### src/rtl/display_pkg.sv
// Board packing shared by the VGA tile renderer and everything that feeds it.
// A board is 16 tiles of 4-bit exponent, tile 0 in the least-significant nibble.
package display_pkg;
    localparam int BOARD_W   = 64;
    localparam int TILE_W    = 4;
    localparam int NUM_TILES = BOARD_W / TILE_W;

    typedef logic [BOARD_W-1:0] board_t;
    typedef logic [TILE_W-1:0]  tile_t;

    typedef enum logic {PH_SHOW = 1'b0, PH_BLANK = 1'b1} blink_phase_t;

    function automatic tile_t tile_at(board_t b, int idx);
        return b[idx*TILE_W +: TILE_W];
    endfunction
endpackage

### src/rtl/board_frame_scheduler_if.sv
// Board update handshake between the game logic (master) and the frame scheduler (slave).
interface board_frame_scheduler_if;
    import display_pkg::*;

    logic   upd_valid;
    board_t upd_board;
    logic   upd_ready;

    modport master (output upd_valid, output upd_board, input upd_ready);
    modport slave  (input upd_valid, input upd_board, output upd_ready);
endinterface

### src/rtl/board_fifo2.sv
// Two-entry board FIFO, head in slot 0. Push is ignored when full; pop on empty is ignored.
module board_fifo2
    import display_pkg::*;
(
    input  logic       i_clk,
    input  logic       i_rst,
    input  logic       i_push,
    input  board_t     i_din,
    input  logic       i_pop,
    output board_t     o_head,
    output logic [1:0] o_count
);
    board_t     r_mem [2];
    logic [1:0] r_count;
    logic       w_push;
    logic       w_pop;

    assign w_push  = i_push && (r_count != 2'd2);
    assign w_pop   = i_pop && (r_count != 2'd0);
    assign o_head  = r_mem[0];
    assign o_count = r_count;

    always_ff @(posedge i_clk or negedge i_rst) begin
        if (!i_rst) begin
            r_mem[0] <= '0;
            r_mem[1] <= '0;
            r_count  <= 2'd0;
        end else begin
            case ({w_push, w_pop})
                2'b10: begin
                    r_mem[r_count[0]] <= i_din;
                    r_count           <= r_count + 2'd1;
                end
                2'b01: begin
                    r_mem[0] <= r_mem[1];
                    r_count  <= r_count - 2'd1;
                end
                // Only reachable with one entry: the new board replaces the departing head.
                2'b11:   r_mem[0] <= i_din;
                default: ;
            endcase
        end
    end
endmodule

### src/rtl/board_frame_scheduler.sv
// Buffers board updates and commits them to the display only at frame starts,
// holding each board for MIN_FRAMES frames, with frame-synchronous blinking.
module board_frame_scheduler
    import display_pkg::*;
#(
    parameter int MIN_FRAMES       = 4,
    parameter int BLINK_FRAMES     = 16,
    parameter bit VSYNC_ACTIVE_LOW = 1'b1
) (
    input  logic                     i_clk,
    input  logic                     i_rst,     // active-low, asynchronous
    input  logic                     i_vsync,
    board_frame_scheduler_if.slave   upd,
    input  logic                     i_blink_en,
    output board_t                   o_disp_board,
    output logic                     o_disp_blank,
    output logic                     o_frame_tick,
    output logic [1:0]               o_pending,
    output logic [7:0]               o_stall_cnt
);
    localparam logic       VS_ACT    = VSYNC_ACTIVE_LOW ? 1'b0 : 1'b1;
    localparam logic [3:0] HOLD_INIT = 4'(MIN_FRAMES - 1);
    localparam logic [7:0] BLINK_TOP = 8'(BLINK_FRAMES - 1);

    logic         r_vsync_prev;
    logic         r_frame_tick;
    logic [3:0]   r_hold;
    logic [7:0]   r_blink_cnt;
    blink_phase_t r_phase;
    board_t       r_disp_board;
    logic [7:0]   r_stall_cnt;

    board_t       w_head;
    logic [1:0]   w_count;
    logic         w_ready;
    logic         w_push;
    logic         w_pop;
    logic         w_vs_start;

    assign w_ready       = (w_count != 2'd2);
    assign upd.upd_ready = w_ready;
    assign w_push        = upd.upd_valid && w_ready;
    assign w_pop         = r_frame_tick && (r_hold == 4'd0) && (w_count != 2'd0);
    // Previous vsync resets to the active level so the first tick needs a real edge.
    assign w_vs_start    = (i_vsync == VS_ACT) && (r_vsync_prev != VS_ACT);

    board_fifo2 u_fifo (
        .i_clk   (i_clk),
        .i_rst   (i_rst),
        .i_push  (w_push),
        .i_din   (upd.upd_board),
        .i_pop   (w_pop),
        .o_head  (w_head),
        .o_count (w_count)
    );

    always_ff @(posedge i_clk or negedge i_rst) begin
        if (!i_rst) begin
            r_vsync_prev <= VS_ACT;
            r_frame_tick <= 1'b0;
            r_hold       <= 4'd0;
            r_blink_cnt  <= 8'd0;
            r_phase      <= PH_SHOW;
            r_disp_board <= '0;
            r_stall_cnt  <= 8'd0;
        end else begin
            r_vsync_prev <= i_vsync;
            r_frame_tick <= w_vs_start;
            if (upd.upd_valid && !w_ready && (r_stall_cnt != 8'hFF))
                r_stall_cnt <= r_stall_cnt + 8'd1;
            if (r_frame_tick) begin
                if (w_pop) begin
                    r_disp_board <= w_head;
                    r_hold       <= HOLD_INIT;
                end else if (r_hold != 4'd0) begin
                    r_hold <= r_hold - 4'd1;
                end
                if (i_blink_en) begin
                    if (r_blink_cnt == BLINK_TOP) begin
                        r_blink_cnt <= 8'd0;
                        r_phase     <= (r_phase == PH_SHOW) ? PH_BLANK : PH_SHOW;
                    end else begin
                        r_blink_cnt <= r_blink_cnt + 8'd1;
                    end
                end else begin
                    r_blink_cnt <= 8'd0;
                    r_phase     <= PH_SHOW;
                end
            end
        end
    end

    assign o_disp_board = r_disp_board;
    assign o_disp_blank = (r_phase == PH_BLANK);
    assign o_frame_tick = r_frame_tick;
    assign o_pending    = w_count;
    assign o_stall_cnt  = r_stall_cnt;
endmodule

### src/flat_wrapper.sv
// flat-port wrapper written by rule: the top's interface ports become plain ports
module board_frame_scheduler_flat import display_pkg::*;
#(
    parameter int MIN_FRAMES       = 4,
    parameter int BLINK_FRAMES     = 16,
    parameter bit VSYNC_ACTIVE_LOW = 1'b1
)
  (i_clk, i_rst, i_vsync, i_blink_en, o_disp_board, o_disp_blank, o_frame_tick, o_pending, o_stall_cnt, upd_upd_valid, upd_upd_board, upd_upd_ready);
  board_frame_scheduler_if upd_i ();
  input  logic i_clk;
  input  logic i_rst;
  input  logic i_vsync;
  input  logic i_blink_en;
  output board_t o_disp_board;
  output logic o_disp_blank;
  output logic o_frame_tick;
  output logic [1:0] o_pending;
  output logic [7:0] o_stall_cnt;
  input wire logic [$bits(upd_i.upd_valid)-1:0] upd_upd_valid;
  input wire logic [$bits(upd_i.upd_board)-1:0] upd_upd_board;
  output wire logic [$bits(upd_i.upd_ready)-1:0] upd_upd_ready;
  assign upd_i.upd_valid = upd_upd_valid;
  assign upd_i.upd_board = upd_upd_board;
  assign upd_upd_ready = upd_i.upd_ready;
  board_frame_scheduler #(.MIN_FRAMES(MIN_FRAMES), .BLINK_FRAMES(BLINK_FRAMES), .VSYNC_ACTIVE_LOW(VSYNC_ACTIVE_LOW)) u_core (.i_clk(i_clk), .i_rst(i_rst), .i_vsync(i_vsync), .upd(upd_i), .i_blink_en(i_blink_en), .o_disp_board(o_disp_board), .o_disp_blank(o_disp_blank), .o_frame_tick(o_frame_tick), .o_pending(o_pending), .o_stall_cnt(o_stall_cnt));
endmodule
### config.mk
export PLATFORM = asap7
export DESIGN_NAME = board_frame_scheduler_flat
export DESIGN_NICKNAME = d
export VERILOG_FILES = /design/src/rtl/display_pkg.sv /design/src/rtl/board_frame_scheduler_if.sv /design/src/rtl/board_fifo2.sv /design/src/rtl/board_frame_scheduler.sv /design/src/flat_wrapper.sv
export SDC_FILE = /design/constraint.sdc
export NUM_CORES = 1
export LEC_CHECK = 0
export BUFFER_PORTS_ARGS = -buffer_cell BUFx4_ASAP7_75t_R
export CAP_MARGIN = 15
export CORE_MARGIN = 1
export CORE_UTILIZATION = 45
export CORNER = BC
export CTS_CLUSTER_DIAMETER = 20
export CTS_CLUSTER_SIZE = 20
export DETAILED_ROUTE_END_ITERATION = 10
export MAX_ROUTING_LAYER = M5
export PLACE_DENSITY = 0.66
export SYNTH_ARGS = -nofsm -noshare
export SYNTH_HDL_FRONTEND = slang
export SYNTH_SLANG_ARGS = --single-unit
### constraint.sdc
# times in ps, capacitances in fF
create_clock -name i_clk -period 280 [get_ports i_clk]
set_input_delay 56 -clock i_clk [delete_from_list [all_inputs] [get_ports i_clk]]
set_output_delay 56 -clock i_clk [all_outputs]
set_load 0.5 [all_outputs]
## Yosys cells after proc, flatten, opt, wreduce, memory -nomap -nowiden

Index checks and enable logic that the tools add are counted.

- Output and inout port bits: 77
- Flip-flop bits (word level): 217

- $lt $le $gt $ge: 2
- Equality and inequality tests: 7
- Bitwise logic cells: 2
- Reductions and logical operators: 19
- Multiplexer cells: 12
- $add $sub $neg: 5

Operators by type and width:

| cell | number |
|---|---|
| $pmux 64 s3 | 1 |
| $bwmux 128 | 1 |
| $demux 64 s1 | 1 |
| $mux 64 | 1 |
| $add 8x1->8 const B | 2 |
| $mux 8 | 2 |
| $logic_and 1x1->1 | 9 |
| $eq 8x4->1 const B | 1 |
| $mux 4 | 2 |
| $ne 8x8->1 const B | 1 |
| $reduce_and 2->1 | 3 |
| $reduce_bool 2->1 | 3 |
| $eq 2x2->1 const B | 2 |
| $logic_not 4->1 | 1 |
| $pmux 2 s2 | 1 |
| $reduce_bool 4->1 | 1 |
| $sub 4x1->4 const B | 1 |
| $mux 1 | 3 |
| $reduce_bool 3->1 | 1 |
| $add 2x1->2 const B | 1 |
| $eq 2x1->1 const B | 1 |
| $ge 2x2->1 const B | 1 |
| $lt 2x1->1 const B | 1 |
| $ne 2x1->1 const B | 1 |
| 5 further kinds | 5 |

## Logic depth before layout (Yosys ltp)

Gate-level depths: netlist of the first run.

- Depth in word-level cells: 7
- Gate-level depth with buffers: 7
- Depth with buffers taken out: 4

## Hierarchy

Synthesis of the first run repeated with hierarchy kept, for this count alone.

- Cell total of the unflattened synthesis: 1260
- Area, all modules: 175.835 um^2

Modules (own cells, without submodules):

| module | seq. area each (um^2) | area each (um^2) | times used | cells an instance |
|---|---|---|---|---|
| board_fifo2 | 49.280 | 116.625 | 1 | 861 |
| board_frame_scheduler | 32.980 | 59.209 | 1 | 399 |

## Worst setup path before layout of the first run

OpenSTA, ideal clock, no wires.

- Path type: flip-flop to flip-flop
- Start point: register u_core.r_hold[1]
- End point: register u_core.u_fifo.r_mem[33] in the netlist's numbering
- Arrival time: 180.7 ps
- Period minus slack after synthesis: 195.4 ps
- Slack: 84.6 ps
- Cell stages (with the launch flop): 8
- Cells stage by stage: DFFASRHQNx1 > AND4x2 > BUFx6f > AOI211x1 > BUFx6f > BUFx4f > NOR2x1 > AO21x2

- Cells in the longest elaborated chain, start to end: 5

Ends and longest elaborated chain:

| item | RTL line | RTL |
|---|---|---|
| from (decl) | board_frame_scheduler.sv:27 | `logic [3:0] r_hold;` |
| from (signal assigned) | board_frame_scheduler.sv:76 | `r_hold <= r_hold - 4'd1;` |
| $logic_not 4->1 | board_frame_scheduler.sv:43 | `assign w_pop = r_frame_tick && (r_hold == 4'd0) && (w_count != 2'd0);` |
| $logic_and 1x1->1 (2 in a row) | board_frame_scheduler.sv:43 |  |
| $logic_and 1x1->1 | board_fifo2.sv:19 | `assign w_pop = i_pop && (r_count != 2'd0);` |
| $eq 2x2->1 | board_fifo2.sv:29 | `case ({w_push, w_pop})` |
| to (signal, indexed assignment) | board_fifo2.sv:31 | `r_mem[r_count[0]] <= i_din;` |
| to (decl) | board_fifo2.sv:13 | `board_t r_mem [2];` |

No other way between the ends.
A chain may end at the register's enable or synchronous reset.

## Final worst setup path of the first run

- Start point: register u_core.u_fifo.r_count[0], in the netlist u_core.u_fifo.o_count[0]
- End point: output upd_upd_ready

- Cells in the longest elaborated chain, start to end: 1

Ends and longest elaborated chain:

| item | RTL line | RTL |
|---|---|---|
| from (decl) | board_fifo2.sv:14 | `logic [1:0] r_count;` |
| from (signal assigned) | board_fifo2.sv:32 | `r_count <= r_count + 2'd1;` |
| from (signal assigned) | board_fifo2.sv:36 | `r_count <= r_count - 2'd1;` |
| $ne 2x2->1 | board_frame_scheduler.sv:40 | `assign w_ready = (w_count != 2'd2);` |
| to (decl) | flat_wrapper.sv:21 | `output wire logic [$bits(upd_i.upd_ready)-1:0] upd_upd_ready;` |

No other way between the ends.

==> results of run 1 <==
## timing repair
item	in CTS	in global routing
endpoints found under the hold margin	2	4
gates cloned	0	1
setup endpoints to repair	3	2
gates resized for setup	8	1
setup buffers	1	0
pin swaps	0	0
hold buffers	1	4
## path summary, 6_finish.rpt
check | start | endpoint | slack, ps | cells after the start
worst min-delay path | upd_upd_board[57] | u_core.u_fifo.r_mem[57]$_DFFE_PN0P_ | 5 | 2
worst max-delay path | u_core.u_fifo.o_count[0]$_DFFE_PN0P_ | upd_upd_ready | 8 | 4
min in group asynchronous | i_rst | u_core.o_stall_cnt[6]$_DFFE_PN0P_ | 6 | 1
worst min register to register | u_core.r_vsync_prev$_DFF_PN0_ | u_core.o_frame_tick$_DFF_PN0_ | 36 | 1
worst max register to register | u_core.r_hold[1]$_DFFE_PN0P_ | u_core.u_fifo.o_head[26]$_DFFE_PN0P_ | 14 | 6
max in group asynchronous | i_rst | u_core.o_disp_board[54]$_DFFE_PN0P_ | 186 | 2
## logic make-up after synthesis
family          after synthesis
simple gates                423
flops                       217
xor+xnor                      5
other cells                   1
buf+inv                     256
compound gates              345
## layer usage
metal / wire length (um) / track usage, %
M7: 0 / -
M6: 0 / -
M5: 90 / 1.64
M4: 322 / 1.73
M3: 1970 / 20.2
M2: 1570 / 24.2
## flip-flops by register name (all words and copies together) (netlist names), 2 cells and up
name and flops:
u_core.u_fifo.o_head 64, u_core.u_fifo.o_count 2, u_core.r_hold 4, u_core.o_disp_board 64, u_core.o_stall_cnt 8, u_core.r_blink_cnt 8
u_core.u_fifo.r_mem 64
## final cells by class
type / instances / area (um2) / area share (%)
clock buffers: 16 / 2.64 / 1.29
flip-flops and latches: 217 / 82.3 / 40.1
tie cells: 217 / 9.49 / 4.63
inverters: 149 / 6.59 / 3.22
multi-input cells: 773 / 79.6 / 38.9
well taps: 146 / 4.26 / 2.08
repair buffers: 188 / 20.1 / 9.80
## cells in the mapped netlist (3+ instances only)
library cell  count  area [um2]
AO21x1           59        5.16
AO21x2           10        1.02
OAI21x1           6       0.700
BUFx2            75        5.47
NAND2x1          75        6.56
BUFx6f            7        1.02
AND4x1           64        6.53
AOI211x1         62        10.8
NOR2x1           72        6.30
BUFx3            22        1.92
OR4x1             7       0.714
BUFx4f            3       0.350
OAI22x1           4       0.583
DFFASRHQNx1     217        82.3
AND3x1           65        5.69
OA211x2          63        7.35
INVx1           148        6.47
OA21x2          131        13.4
OR3x1             8       0.700
AOI21x1           3       0.350
AOI221x1          4       0.816
AND2x2          126        11.0
XNOR2x2           3       0.481
## worst reg2reg max path: stages (launching register included)
cell,delay [ps]
DFFASRHQNx1,55
AND4x2,39
BUFx3,33
AND2x2,21
BUFx6f,25
OA211x2,68
AOI211x1,11
## where the power goes
part	switching [uW]	internal [uW]	leakage (uW)	total, uW
logic	1160	1280	0.0779	2440
clock network	361	245	0.00228	605
registers	419	1980	0.0260	2400
## cell usage in the layout (no fill, tap or decap), drive strengths merged, types with 2 or more instances in the layout
master,instances
OA21,131
NAND2,75
XNOR2,4
AOI211,62
AND2,126
INV,149
TIEHI,217
DFFASRHQN,217
OR3,8
OR2,2
OR4,7
OR5,2
OAI22,4
AND4,65
NOR2,72
OAI21,6
AND3,65
AO21,69
AOI21,3
BUF,204
OA211,63
AOI221,4
## stage by stage
stage | setup slack [ps] | instance area, um2 | total power [uW] | cells | util (%)
2_1_floorplan | 84.6 | 187 | 4230 | 1463 | -
3_3_place_gp | 36.5 | 202 | 4840 | 1683 | 51.7
3_5_place_dp | 32.5 | 202 | 4860 | 1683 | 51.7
4_1_cts | 1.12 | 205 | 5460 | 1701 | 52.5
5_1_grt | 0.102 | 205 | 5640 | 1706 | 52.6
6_report | 8.32 | 205 | 5450 | 1706 | 52.6
==> metrics, run 1 <==
drt initial violations=284; starting density of the core=45.5%; final period utilization=97.0%; final hold viol count=0; clock slew at reported path FFs=18 ps; crit start category=register; compound-gate portion of the synthesized area=22.9%; die width=21.8 um; XOR/XNOR Fraction of Synth Area=0.461%; syn avg cell area=0.142 um2; largest net degree at the start of global routing=69; routed len/inst=2.32 um; simple-gate share of the synthesized area=21.5%; GR Overflow Total=0; fraction of the mapped netlist area in adder cells=0%; outcome=finished clean; Fin Hold WS=4.79 ps; number of global-route vias before repair=11300; unrepaired setup endpoints after global routing=false; worst slew pin tran=142 ps; final setup violation count=0; post-DR vias/cell=7.23; Primary FF master, synth=DFFASRHQNx1; Pleak=0.106 uW; core footprint=390 um2; cell area after synthesis=177 um2; setup TNS=0 ps; Worst path most repeated cell=BUFx6f; Port Buffers=145; clk root buf=BUFx4; final WL=3960 um; Clk Latency, worst-skew pair=68 ps; pwr dens=26600 nW/um2; critical path fanouts, max=39; synth warn=1; Crit. End Element=output pin; max incr delay on CP=47 ps; Post-Syn Instances=1247; Top delay family on crit path=buffers and inverters; detailed-route via count=12300; Routed Antenna Nets=0; Final nets=1629; CP max-delay cell=DFFASRHQNx1; ANT cells=0; MaxCap Viol Count=0; kind of critical path=register to output pin; GRT Util Overall=12.8%; residual DRC count=0; clock buffer count from CTS=14; Seq/Total Area, Yosys=46.4%; Data arrival, critical path=216 ps; Layout area overhead=15.7%; layout cell share with drive strength beyond 1=34.9%; Rows=73; gpl congestion=0.573; Die Ht=21.8 um; post-layout min period=272 ps; crit path buf inv count=3; Top Ports=146; Rel. slew slack=55.7%; fin. max-slew vios=0; Filler Cell Count=2059; first-pass GRT wire length=6120 um; Clock Tree Buf Depth=3; Synth async-reset ratio=100%; cell chain of the critical path=BUFx6f > BUFx6f > NAND2x1 > BUFx4; TritonCTS clock tree=done; Synth Register Bits=217; drt pass-1 iters=4; die area=477 um2; Peak Freq=3680 MHz; Min-Delay Path Class=primary input to register; main combinational cell family by area after synthesis=compound AO/OA/AOI/OAI gates; peak supply drop=7.18 mV; htree depth=1; clk sinks=217; Crit path required time=224 ps; Unique masters post-synth=34; Setup Skew=5.66 ps; dpl hpwl=2500 um
(Power assumes the default switching activity.)
==> run 2, diff against run 1 <==
- PLACE_DENSITY: 0.66 -> 0.68
- clock period: 280 -> 240 ps (I/O delays scaled with it)
==> run 2 against run 1 <==
Compared with the run above:
- sequential power up 16%
- register-to-register slack better by 3 ps
- flip-flop and latch count unchanged
- clock skew is 0.94 ps lower
- power grew 18%
- clock-buffer cell count stayed put
- cell area rose by 3.4%
==> metrics, run 2 (synthesis results as in run 1) <==
outcome=finished clean; Final Power=6450 uW (+18%); drt initial violations=271 (-4.6%); MaxCap Viol Count=0 (unchanged); most frequent cells in the layout=DFFASRHQNx1, TIEHIx1, BUFx4; Clk Latency, worst-skew pair=67 ps (about the same); logic gate share of total power=45.7% (+0.9 points); final hold viol count=0 (unchanged); pwr dens=30400 nW/um2 (+14%); cell internal pwr=4170 uW (+19%); routed len/inst=2.18 um (-6.2%); Pleak=0.111 uW (+4.9%); largest net degree at the start of global routing=93 (+35%); Die Ht=21.8 um (unchanged); Routed Antenna Nets=0 (unchanged); Data arrival, critical path=183 ps (-33 ps); Min-Delay Path Class=primary input to register; Seq pwr share=43.3% (-0.8 points); Hold Crit Start=i_blink_en; clk root buf=BUFx4; CP Launch Point=u_core.u_fifo.o_count[1]$_DFFE_PN0P_; Psw=2270 uW (+17%); M4 wire length=316 um (-1.9%); die area=477 um2 (unchanged); htree depth=1 (unchanged); die width=21.8 um (unchanged); drt pass-1 iters=3 (-1); layout cell share with drive strength beyond 1=38.3% (+3.5 points); post-layout min period=231 ps; detailed-route via count=12700 (+3.2%); ANT cells=0 (unchanged); DR WL M3=1990 um (+0.71%); unrepaired setup endpoints after global routing=true; first-pass GRT wire length=6170 um (+0.87%); R2R setup slack=17 ps (+3 ps); TritonCTS clock tree=done; Fin Hold WS=4.77 ps (-0.0141 ps); dpl hpwl=2510 um (+0.48%); final period utilization=96.2%; GR Overflow Total=0 (unchanged); critical path fanouts, max=13 (-67%); crit start category=register; starting density of the core=45.5% (unchanged); clock slew at reported path FFs=18 ps (about the same); post-DR vias/cell=7.10 (-1.8%); peak supply drop=9.92 mV (+38%); Crit. End Element=output pin; residual DRC count=0 (unchanged); Sw Share=35.2% (-0.30 points); fin. max-slew vios=0 (unchanged); final setup violation count=0 (unchanged); Rel. slew slack=29.2% (-26 points); Rows=73 (unchanged); number of global-route vias before repair=11800 (+4.8%); FF-to-FF End=u_core.u_fifo.r_mem[18]$_DFFE_PN0P_; gpl congestion=0.585 (+2.2%); Port Buffers=145 (unchanged); hold depth=2 (unchanged); Top Ports=146 (unchanged); clock buffer count from CTS=14 (unchanged); clk sinks=217 (unchanged); core footprint=390 um2 (unchanged); final WL=3900 um (-1.4%); Setup Skew=4.72 ps (-0.939 ps); Layout area overhead=19.6%; Peak Freq=4330 MHz; clock power share=11.0% (about the same); worst r2r src=u_core.r_hold[0]$_DFFE_PN0P_; Final nets=1717 (+5.4%); post-route M2 wirelength=1500 um (-4.5%); R2R cell count=6 (unchanged); Crit path required time=192 ps (-32 ps); setup TNS=0 ps (unchanged); Hold Path Sink=u_core.r_blink_cnt[3]$_DFFE_PN0P_; kind of critical path=register to output pin; GRT Util Overall=12.7% (-0.042 points); worst slew pin tran=226 ps (+84.7 ps); Clock Tree Buf Depth=3 (unchanged)
[run 2: cell types whose count changed in the layout (fill, tap and decap cells not counted)]
cell,before,now
BUFx12f,0,1
BUFx3,21,43
BUFx12,2,1
INVx4,1,0
INVx2,2,3
BUFx10,0,2
BUFx2,5,69
[run 2: cell type report]
type                            count  area (um2)
Fill cell                        2102         178
Tie cell                          217        9.49
Tap cell                          146        4.26
Multi-Input combinational cell    773        79.6
Sequential cell                   217        82.3
Timing Repair Buffer              276        27.1
Inverter                          149        6.56
Clock buffer                       16        2.64
[run 2: per-stage QoR]
stage | std cells | setup slack, ps | util [%] | cell area [um2]
after global routing | 1794 | 1.54 | 54.4 | 212
after global placement | 1694 | 27.8 | 52.0 | 203
after detailed placement | 1694 | 25.7 | 52.0 | 203
final | 1794 | 9.07 | 54.4 | 212
after floorplan | 1463 | 44.6 | - | 187
after CTS | 1785 | 1.07 | 54.2 | 211
[run 2: worst max-delay path, cell delays in order, from the launching register on]
cell	delay (ps)
DFFASRHQNx1	49
INVx2	24
NAND2x1	18
BUFx4	20
[run 2: what timing repair did]
item,in CTS,in global routing
hold buffers,68,1
pin swaps,0,2
gates resized for setup,7,2
endpoints found under the setup margin,4,21
gates cloned,1,1
endpoints found under the hold margin,96,4
setup buffers,6,7
[run 2: worst max-delay path by stage]
| stage | slack [ps] | end |
|---|---|---|
| after CTS | 1 | upd_upd_ready |
| after global routing | 2 | upd_upd_ready |
| after detailed placement | 26 | u_core.u_fifo.r_mem[38]$_DFFE_PN0P_ |
| after floorplan | 45 | u_core.u_fifo.r_mem[33]$_DFFE_PN0P_ |
| after global placement | 28 | u_core.u_fifo.r_mem[54]$_DFFE_PN0P_ |
| final | 9 | upd_upd_ready |
[run 2: routing by layer]
| layer | track usage [%] | share of wire, % | up-vias |
|---|---|---|---|
| M1 | - | - | 4777 |
| M2 | 23.3 | 38 | 7150 |
| M3 | 20.7 | 51 | 701 |
| M4 | 1.73 | 8.1 | 103 |
| M5 | 1.73 | 2.5 | 0 |
| M6 | - | 0 | 0 |
| M7 | - | 0 | - |
[run 2: power by group through the flow]
stage	Clock, uW	Sequential (uW)	Combinational [uW]
finish	707	2790	2950
global route	748	2830	3090
floorplan	0	2760	2170
CTS	714	2800	2920
global placement	0	2840	2820
detailed placement	0	2840	2830
==> run 3, diff against run 2 <==
- CTS_BUF_LIST: not set -> BUFx4_ASAP7_75t_R
==> run 3 against run 2 <==
Compared with the run above:
- combinational power about the same
- sequential share of layout area up 0.18 points
- clock-buffer cell count shrank 1
- global-route usage rose by 0.12 points
- die area is the same
- via count is 0.63% lower
- routed wire length up 0.46%
- cell area fell by 0.46%
- register-to-register slack worse by 12 ps
- flip-flop and latch count is the same
- first-iteration DRC count rose by 3.7%
- critical path depth rose by 2
- critical path type is now register to register
- critical endpoint is now u_core.u_fifo.r_mem[50]$_DFFE_PN0P_
- largest cell class unchanged
==> metrics, run 3 (synthesis results as in run 1) <==
fin. max-slew vios=0 (unchanged); Rel. slew slack=55.9% (+27 points); worst slew pin tran=141 ps (-85.2 ps); GR Overflow Total=0 (unchanged); ANT cells=0 (unchanged); die width=21.8 um (unchanged); Clock Tree Buf Depth=3 (unchanged); Final nets=1718 (+0.058%); htree depth=1 (unchanged); Pleak=0.110 uW (-0.84%); largest net degree at the start of global routing=93 (unchanged); routed len/inst=2.18 um (+0.41%); max incr delay on CP=50 ps (about the same); kind of critical path=register to register; clk sinks=217 (unchanged); Post-Place Cell Area=203 um2 (unchanged); CP max-delay cell=DFFASRHQNx1; dpl hpwl=2510 um (unchanged); pwr dens=29800 nW/um2 (-2.0%); TritonCTS clock tree=done; Setup Skew=5.23 ps (+0.510 ps); Core Util, Final=54.2% (-0.25 points); clk root buf=BUFx4; Min-Delay Path Class=primary input to register; detailed-route via count=12700 (-0.63%); layout cell share with drive strength beyond 1=38.4% (about the same); final hold viol count=0 (unchanged); Peak Freq=4250 MHz (-1.9%); worst r2r src=u_core.r_hold[3]$_DFFE_PN0P_; Final Cell Area=211 um2 (-0.46%); R2R setup slack=5 ps (-12 ps); Hold Crit Start=upd_upd_board[15]; MaxCap Viol Count=0 (unchanged); Crit. End Element=register; starting density of the core=45.5% (unchanged); clock slew at reported path FFs=28 ps (+9 ps); final WL=3920 um (+0.46%); R2R cell count=5 (-1); crit start category=register; Layout area overhead=19.1%; most frequent cells in the layout=DFFASRHQNx1, TIEHIx1, BUFx4; register area=82.3 um2 (unchanged); FF-to-FF End=u_core.u_fifo.r_mem[50]$_DFFE_PN0P_; die area=477 um2 (unchanged); peak supply drop=9.55 mV (-3.7%); final setup violation count=0 (unchanged); hold depth=3 (+1); core footprint=390 um2 (unchanged); Data arrival, critical path=294 ps (+111 ps); Routed Antenna Nets=0 (unchanged); Die Ht=21.8 um (unchanged); Top Ports=146 (unchanged); Hold Path Sink=u_core.u_fifo.r_mem[15]$_DFFE_PN0P_; residual DRC count=0 (unchanged); gpl congestion=0.585 (unchanged); number of global-route vias before repair=11800 (-0.25%); GRT Util Overall=12.8% (+0.12 points); cell chain of the critical path=AND4x2 > AOI211x1 > BUFx24 > NOR2x1 > AO21x1; Final Power=6290 uW (-2.4%); critical path fanouts, max=60 (+47); Port Buffers=145 (unchanged); Crit path required time=299 ps (+107 ps); post-DR vias/cell=7.05 (-0.68%); drt pass-1 iters=3 (unchanged); clock buffer count from CTS=14 (unchanged); outcome=finished clean; final period utilization=98.1% (+1.8 points); post-layout min period=235 ps (+4.43 ps); Clk Latency, worst-skew pair=71 ps (+3 ps); first-pass GRT wire length=6210 um (+0.62%); drt initial violations=281 (+3.7%); Filler Cell Count=2094 (-0.38%); Rows=73 (unchanged); Multi-input gate area=79.6 um2 (unchanged); setup TNS=0 ps (unchanged)
[run 3: cell types whose count changed in the layout (fill, tap and decap cells not counted), sizes merged]
| cell | delta |
|---|---|
| INV | +1 |
[run 3: critical path: cells and delay by family, from the launching register on]
family                 cells  cell delay, ps
AND/OR/NAND/NOR            2              57
AO/OA/AOI/OAI              2              45
buffers and inverters      1              32
flip-flops                 1              50
[run 3: worst max-delay path by stage]
stage,endpoint,cells after the start,startpoint,slack [ps]
after global placement,u_core.u_fifo.r_mem[54]$_DFFE_PN0P_,6,u_core.r_hold[2]$_DFFE_PN0P_,28
after detailed placement,u_core.u_fifo.r_mem[38]$_DFFE_PN0P_,5,u_core.r_hold[2]$_DFFE_PN0P_,26
after floorplan,u_core.u_fifo.r_mem[33]$_DFFE_PN0P_,7,u_core.r_hold[1]$_DFFE_PN0P_,45
final,u_core.u_fifo.r_mem[50]$_DFFE_PN0P_,5,u_core.r_hold[3]$_DFFE_PN0P_,5
after global routing,u_core.u_fifo.r_mem[50]$_DFFE_PN0P_,5,u_core.r_hold[3]$_DFFE_PN0P_,-0.4
after CTS,o_frame_tick,3,u_core.o_frame_tick$_DFF_PN0_,0.7
[run 3: what timing repair did]
action                                  4_1_cts  5_1_grt
pin swaps                                     0        2
cloned                                        1        0
endpoints found under the setup margin        4       25
hold buffers                                 69        1
endpoints found under the hold margin        98        1
resized for setup                             7        3
setup buffers                                 8        6
[run 3: cell type report]
type	count	area share (%)
Clock buffer	15	0.726
Tie cell	217	4.50
Inverter	149	3.12
Timing Repair Buffer	277	12.9
Clock inverter	1	0.0276
Sequential cell	217	39.0
Multi-Input combinational cell	773	37.7
Tap cell	146	2.02
[run 3: per-layer routing]
metal,up-vias,wire [um],global-route usage [%]
M1,4779,-,-
M2,7073,1510,23.7
M5,0,101,1.77
M3,698,1990,20.8
M4,101,316,1.66
M6,0,0,-
M7,-,0,-
[run 3: power by group]
part           switching (uW)  internal, uW  leakage (uW)
clock network             408           154       0.00117
logic                    1370          1570        0.0833
registers                 476          2310        0.0260
[run 3: per-stage QoR]
step | std cells | hold slack (ps) | worst slack (ps)
finish | 1795 | 4.21 | 4.64
detailed placement | 1694 | 35.9 | 25.7
global route | 1795 | 0.593 | -0.358
floorplan | 1463 | 31.1 | 44.6
CTS | 1788 | 0.919 | 0.668
global placement | 1694 | 35.8 | 27.8
